## src/rtl/booth_mult_seq_if.sv

```systemverilog
// Start/operand/result bundle between an issuing block and booth_mult_seq.
// master drives the request and operands; slave (the multiplier) returns the status and product.
interface booth_mult_seq_if #(
    parameter int N = 5
);
    logic           start;
    logic [N-1:0]   multiplicand;
    logic [N-1:0]   multiplier;
    logic           busy;
    logic           done;
    logic [2*N-1:0] product;

    modport master (
        output start, multiplicand, multiplier,
        input  busy, done, product
    );

    modport slave (
        input  start, multiplicand, multiplier,
        output busy, done, product
    );
endinterface

```

## src/rtl/booth_mult_seq.sv

```systemverilog
// Sequential radix-2 Booth signed multiplier: one (N+1)-bit add/sub path reused over N iterations.
// Define BOOTH_SKIP_EN to fold the shift into CALC when no add/sub is needed (variable latency).
module booth_mult_seq #(
    parameter int N = 5
) (
    input  logic            clk,
    input  logic            rst,
    booth_mult_seq_if.slave bus
);
    localparam int CW = $clog2(N) + 1;

    typedef enum logic [1:0] {IDLE, CALC, SHIFT} state_t;

    state_t         state, state_next;
    logic [N:0]     a, a_next;
    logic [N-1:0]   q, q_next;
    logic           q_1, q_1_next;
    logic [N:0]     m, m_next;
    logic [CW-1:0]  count, count_next;
    logic           busy, busy_next;
    logic           done, done_next;
    logic [2*N-1:0] product, product_next;

    logic [N:0]     addsub;
    logic [N:0]     sh_a;
    logic [N-1:0]   sh_q;
    logic           do_shift;
    logic           last;

    // Booth recoding of {Q[0],Q_1}: 10 subtracts M, 01 adds M, otherwise A passes through.
    always_comb begin
        case ({q[0], q_1})
            2'b10:   addsub = a - m;
            2'b01:   addsub = a + m;
            default: addsub = a;
        endcase
    end

    // Arithmetic right shift of {A,Q,Q_1}; the bit leaving Q becomes the new Q_1.
    assign sh_a = {a[N], a[N:1]};
    assign sh_q = {a[0], q[N-1:1]};
    assign last = (count == CW'(N - 1));

    // NOTE: every variable gets a default before the case so no path leaves one unassigned,
    // which would otherwise infer a latch.
    always_comb begin
        state_next   = state;
        a_next       = a;
        q_next       = q;
        q_1_next     = q_1;
        m_next       = m;
        count_next   = count;
        busy_next    = busy;
        done_next    = 1'b0;
        product_next = product;
        do_shift     = 1'b0;

        case (state)
            IDLE: begin
                if (bus.start) begin
                    a_next     = '0;
                    q_next     = bus.multiplier;
                    q_1_next   = 1'b0;
                    m_next     = {bus.multiplicand[N-1], bus.multiplicand};
                    count_next = '0;
                    busy_next  = 1'b1;
                    state_next = CALC;
                end
            end
            CALC: begin
                a_next     = addsub;
                state_next = SHIFT;
`ifdef BOOTH_SKIP_EN
                if (q[0] == q_1) do_shift = 1'b1;
`endif
            end
            SHIFT: do_shift = 1'b1;
            default: state_next = IDLE;
        endcase

        if (do_shift) begin
            a_next     = sh_a;
            q_next     = sh_q;
            q_1_next   = q[0];
            count_next = count + CW'(1);
            if (last) begin
                product_next = {sh_a[N-1:0], sh_q};
                done_next    = 1'b1;
                busy_next    = 1'b0;
                state_next   = IDLE;
            end else begin
                state_next = CALC;
            end
        end
    end

    // NOTE: sequential state uses non-blocking assignments so every register samples
    // the pre-edge values regardless of statement order.
    always_ff @(posedge clk or posedge rst) begin
        if (rst) state <= IDLE;
        else     state <= state_next;
    end

    always_ff @(posedge clk or posedge rst) begin
        if (rst) begin
            a       <= '0;
            q       <= '0;
            q_1     <= 1'b0;
            m       <= '0;
            count   <= '0;
            busy    <= 1'b0;
            done    <= 1'b0;
            product <= '0;
        end else begin
            a       <= a_next;
            q       <= q_next;
            q_1     <= q_1_next;
            m       <= m_next;
            count   <= count_next;
            busy    <= busy_next;
            done    <= done_next;
            product <= product_next;
        end
    end

    assign bus.busy    = busy;
    assign bus.done    = done;
    assign bus.product = product;
endmodule

```

## src/flat_wrapper.sv

```systemverilog
// flat-port wrapper written by rule: the top's interface ports become plain ports
module booth_mult_seq_flat 
#(
    parameter int N = 5
)
  (clk, rst, bus_start, bus_multiplicand, bus_multiplier, bus_busy, bus_done, bus_product);
  booth_mult_seq_if #(.N(N)) bus_i ();
  input  logic clk;
  input  logic rst;
  input wire logic [$bits(bus_i.start)-1:0] bus_start;
  input wire logic [$bits(bus_i.multiplicand)-1:0] bus_multiplicand;
  input wire logic [$bits(bus_i.multiplier)-1:0] bus_multiplier;
  output wire logic [$bits(bus_i.busy)-1:0] bus_busy;
  output wire logic [$bits(bus_i.done)-1:0] bus_done;
  output wire logic [$bits(bus_i.product)-1:0] bus_product;
  assign bus_i.start = bus_start;
  assign bus_i.multiplicand = bus_multiplicand;
  assign bus_i.multiplier = bus_multiplier;
  assign bus_busy = bus_i.busy;
  assign bus_done = bus_i.done;
  assign bus_product = bus_i.product;
  booth_mult_seq #(.N(N)) u_core (.clk(clk), .rst(rst), .bus(bus_i));
endmodule
```

## config.mk

```make
export PLATFORM = ihp-sg13g2
export DESIGN_NAME = booth_mult_seq_flat
export DESIGN_NICKNAME = d
export VERILOG_FILES = /design/src/rtl/booth_mult_seq_if.sv /design/src/rtl/booth_mult_seq.sv /design/src/flat_wrapper.sv
export SDC_FILE = /design/constraint.sdc
export NUM_CORES = 1
export LEC_CHECK = 0
export ABC_AREA = 1
export BUFFER_PORTS_ARGS = -buffer_cell sg13g2_buf_2
export CAP_MARGIN = 10
export CORE_AREA = 17 17 97 100
export DETAILED_ROUTE_END_ITERATION = 8
export DIE_AREA = 0 0 114 117
export PLACE_DENSITY_LB_ADDON = 0.05
export SYNTH_ARGS = -nofsm -noshare
export SYNTH_HDL_FRONTEND = slang
export SYNTH_SLANG_ARGS = --single-unit
```

## constraint.sdc

```tcl
create_clock -name clk -period 1.7 [get_ports clk]
set_clock_uncertainty 0.2 [all_clocks]
set_input_delay 0.34 -clock clk [delete_from_list [all_inputs] [get_ports clk]]
set_output_delay 0.34 -clock clk [all_outputs]
set_load 0.01 [all_outputs]
```

After elaboration in Yosys (flattened, before gate mapping)
Cells that the tools add are included.
W data, S select, Z words.
{ "classes": {"reduce_logical": 11, "addsub": 3, "mux": 24, "bitwise_logic": 1, "n_eq_ne": 10} }
{ "op_table": {"columns": ["cell", "n"], "rows": [
  ["$pmux W6 S2", 2],
  ["$mux W5", 4],
  ["$mux W4", 3],
  ["$mux W1", 11],
  ["$reduce_and A2 Y1", 4],
  ["$add A6 B6 Y6", 1],
  ["$mux W6", 1],
  ["$pmux W2 S3", 1],
  ["$reduce_bool A2 Y1", 3],
  ["$sub A6 B6 Y6", 1],
  ["$add A4 B1 Y4 const B", 1],
  ["$eq A2 B1 Y1 const B", 2],
  ["$eq A2 B2 Y1 const B", 2],
  ["$eq A4 B3 Y1 const B", 1],
  ["$mux W2", 2],
  ["$ne A4 B3 Y1 const B", 1],
  ["$reduce_and A4 Y1", 1],
  ["$ne A3 B2 Y1 const B", 1],
  ["$ne A3 B3 Y1 const B", 1],
  ["$reduce_and A3 Y1", 1],
  ["$reduce_bool A3 Y1", 1],
  ["$logic_not A2 Y1", 1],
  ["$ne A2 B1 Y1 const B", 1],
  ["$ne A2 B2 Y1 const B", 1],
  ["$not A1 Y1", 1]
]} }
{ "word_totals": {"regBits": 35, "word_cells": 59, "output_inout_bits": 12} }

Longest topological paths before layout
{ "depth": {"word_depth": 4, "mapped_depth": 15} }

Worst setup path after synthesis
No wires, ideal clock.
{ "synth_path": {"path_kind": "register to register", "startpoint": "register u_core.q[0]", "endpoint": "register u_core.a[5]", "setup_ns": 0.117, "period_less_slack_ns": 1.369, "required_time_ns": 1.383, "arrival_ns": 1.052, "path_stages_with_launch": 13, "path_slack_ns": 0.331, "path_cell_list": "dfrbpq_1 inv_4 nand2_2 o21ai_1 a21oi_2 xnor2_1 xnor2_1 nand2_2 nand2_1 nand2_2 nand3_1 nand3_1 nand2_1"} }
{ "synth_via": {"elab_chain_len": 3, "word_cells_on_any_way": 6} }
{ "synth_lines": {"columns": ["element", "line", "text"], "rows": [
  ["start, declared", "booth_mult_seq.sv:16", "logic [N-1:0] q, q_next;"],
  ["start signal, assigned", "booth_mult_seq.sv:116", "q <= q_next;"],
  ["$eq A2 B1 Y1 / $eq A2 B2 Y1 (equally long branches)", "booth_mult_seq.sv:32", "case ({q[0], q_1})"],
  ["$pmux W6 S2 / $ne A3 B3 Y1 (equally long branches)", null, null],
  ["$pmux W6 S2 / $reduce_and A4 Y1 (equally long branches)", null, null],
  ["end signal, assigned", "booth_mult_seq.sv:115", "a <= a_next;"],
  ["end, declared", "booth_mult_seq.sv:15", "logic [N:0] a, a_next;"]
]} }
Several ways; a longest one is shown, not always the timed one.
A chain may end at the register's enable or synchronous reset.

Final worst setup path
Ends and elaborated chain as after synthesis.

==> reports/metrics.csv <==
stage;metric;value;unit
logic_synthesis;syn_inst;193;
floorplan;start_util;49.2;%
sta;period_share;90.3;%
routing;wl_metal2;2770;um
routing;drt-initial-drc-count;101;
global_route;grt_pass1_wl;8360;um
cts;clkTransAtPathRegs;40;ps
sta;clock.fmax;651;MHz
floorplan;dieHeight;117;um
setup_path;cp.required;1610;ps
hold_path;hp-class;reg -> reg;
floorplan;die-area;13300;sq um
global_route;grt_pass1_vias;1442;
cts;htreeDepth;3;
sta;worst_pin_slew;236;ps
place;port_buffers;24;
final_layout;final_cells;248;
setup_path;worst_path_max_delay_cell;dfrbpq_1;
cts;clock-sinks;35;
logic_synthesis;seq_area_frac_synth;55.1;%
logic_synthesis;avgSynthCellArea;16.1;sq um
power;ir_drop;7500;uV
cts;hold_buffers;0;
floorplan;io_pins;25;
setup_path;critical_path_class;reg -> reg;
logic_synthesis;synth_cell_types;21;
sta;rsz0062_at_grt;false;
routing;drt-vias-per-instance;5.75;
routing;wl_per_cell;21.0;um
flow_run;maxCapViolations;0;
final_layout;mostFrequentLayoutCells;35 x dfrbpq_1, 29 x inv_1, 25 x o21ai_1, 25 x nand2_1, 25 x buf_2;
routing;totalWireLength;5210;um
cts;cts.path.max_buffers;2;
routing;postRouteAntennaNets;0;
sta;slew_headroom;90.6;%
floorplan;coreArea;6330;sq um
final_layout;layout_commonest_cell;dfrbpq_1;
place;post-place-ws;150;ps
cts;root_buffer;buf_4;
power;leakage;186;nW
global_route;grt_max_degree;9;
sta;setup_tns;0;ps
setup_path;cp_data_arrival_time;1440;ps
setup_path;cp_common_cell;nand2_1;
outcome;status;finished, final reports clean;
floorplan;taps;0;
cts;cts_tree;done;
setup_path;crit_chain;inv_4, nand2_2, nand2_1, nand2_1, nand2_1, nand2_1, a21oi_2, o21ai_1, nand2_2, nand2_1, nand2_2, nand3_1, nand3_1, nand2_1;
setup_path;cp_max_fo;6;
sta;setup_viol;0;
sta;fin_crit;1540;ps
final_layout;nets;258;
setup_path;critPathCaptureType;flop;
cts;worstSkewPairLatency;220;ps
final_layout;n_antenna_cell;0;
place;dpl.cell_count;231;
sta;hold_slack;88.9;ps
sta;hold_viol_final;0;
sta;slew_violations;0;
sta;worst_slack;164;ps
power;power_density;952;nW/um^2
routing;vias;1427;
logic_synthesis;synth_area;3110;sq um
logic_synthesis;syn-num-nets;206;
global_route;track_usage;5.77;%
final_layout;drive_gt1_share;19.4;%
routing;route.detailed.drc;0;
cts;numCtsBuffers;9;
final_layout;synthToLayoutAreaGrowth;16.9;%
sta;drv_fanout;0;
place;hpwlAfterDp;4040;um
logic_synthesis;synth_seq_cells;35;
global_route;antenna_found_initial;0;
logic_synthesis;yosysWarningCount;1;
routing;first_pass_iters;4;
routing;wl_metal3;2310;um
routing;dr_wl_metal4;136;um
setup_path;slowest_delay;210;ps
floorplan;fp.dieW;114;um
place;gp_congestion;0.468;
global_route;grt-ovfl-total;0;
setup_path;cp-start-kind;flop;
floorplan;rows;21;
## flip-flops by register name, summed over array words and instances (netlist names)
name and flops:
u_core.bus.product 10, u_core.a 6, u_core.m 5, u_core.q 5, u_core.count 4, u_core.state 2, u_core.bus.busy 1, u_core.bus.done 1
u_core.q_1 1
## per-stage QoR
stage          area [sq um]  power [W]  utilization, %
2_1_floorplan          3110    0.00266               -
3_3_place_gp           3450    0.00297            54.6
3_5_place_dp           3450    0.00304            54.6
4_1_cts                3610    0.00344            57.1
5_1_grt                3640    0.00371            57.5
6_report               3640    0.00346            57.5
## timing repair
item,CTS,global route
setup buffers,0,3
setup endpoints to repair,0,1
resized for setup,0,2
## worst max-delay path: cells and delay by family (launching register included)
kind | cells | cell delay (ps)
AOI/OAI and AO/OA | 2 | 250
buffers and inverters | 1 | 40
DFF | 1 | 210
and+or+nand+nor | 11 | 710
## area by class of cell
cell class / count / area, sq um
flip-flops and latches: 35 / 1710
clock inverters: 5 / 27.2
clock buffers: 9 / 131
fillers: 352 / 2690
multi-input cells: 128 / 1230
repair buffers: 44 / 381
inverters: 27 / 156
## metal layers
metal	global-route usage, %	vias to the layer above	part of all wire [%]
Metal5	0	-	0
Metal4	0	0	2.6
Metal3	9.11	21	44
Metal2	14.5	633	53
Metal1	-	773	-
## cells by family after synthesis
kind of cell / Yosys count / share of synthesized area, %
flops: 35 / 55.1
buf+inv: 30 / 5.71
mux: 7 / 4.14
simple gates: 63 / 16.1
compound gates: 51 / 15.7
xor+xnor: 7 / 3.26
## final timing paths
| path | startpoint | endpoint | slack, ps | depth (start not counted) |
|---|---|---|---|---|
| max reg2reg | u_core.q[0] | u_core.a[5] | 160 | 14 |
| min reg2reg | u_core.bus.product[7] | u_core.bus.product[7] | 90 | 2 |
| max | u_core.q[0] | u_core.a[5] | 160 | 14 |
| min | u_core.bus.product[7] | u_core.bus.product[7] | 90 | 2 |
| min in group asynchronous | rst | u_core.state[1] | 260 | 2 |
| max in group asynchronous | rst | u_core.bus.product[1] | 690 | 4 |
## power breakdown
| part | switching (W) | internal [W] | total, W |
|---|---|---|---|
| combinational | 0.000741 | 0.000527 | 0.00127 |
| sequential | 0.000162 | 0.00164 | 0.00180 |
| clock | 0.000193 | 0.000202 | 0.000395 |
| total | 0.00110 | 0.00237 | 0.00346 |
## synth_stat cells (all sizes together)
| master | n | area (sq um) |
|---|---|---|
| a21o | 2 | 25.4 |
| a21oi | 19 | 183 |
| a22oi | 5 | 54.2 |
| buf | 3 | 21.8 |
| dfrbpq | 35 | 1710 |
| inv | 27 | 156 |
| mux2 | 7 | 129 |
| nand2 | 30 | 236 |
| nand2b | 2 | 18.1 |
| nand3 | 6 | 54.4 |
| nand4 | 1 | 10.9 |
| nor2 | 20 | 145 |
| nor2b | 1 | 9.07 |
| nor3 | 3 | 27.2 |
| o21ai | 25 | 227 |
| xnor2 | 7 | 102 |
No activity file was read; power rests on OpenSTA's default activity.
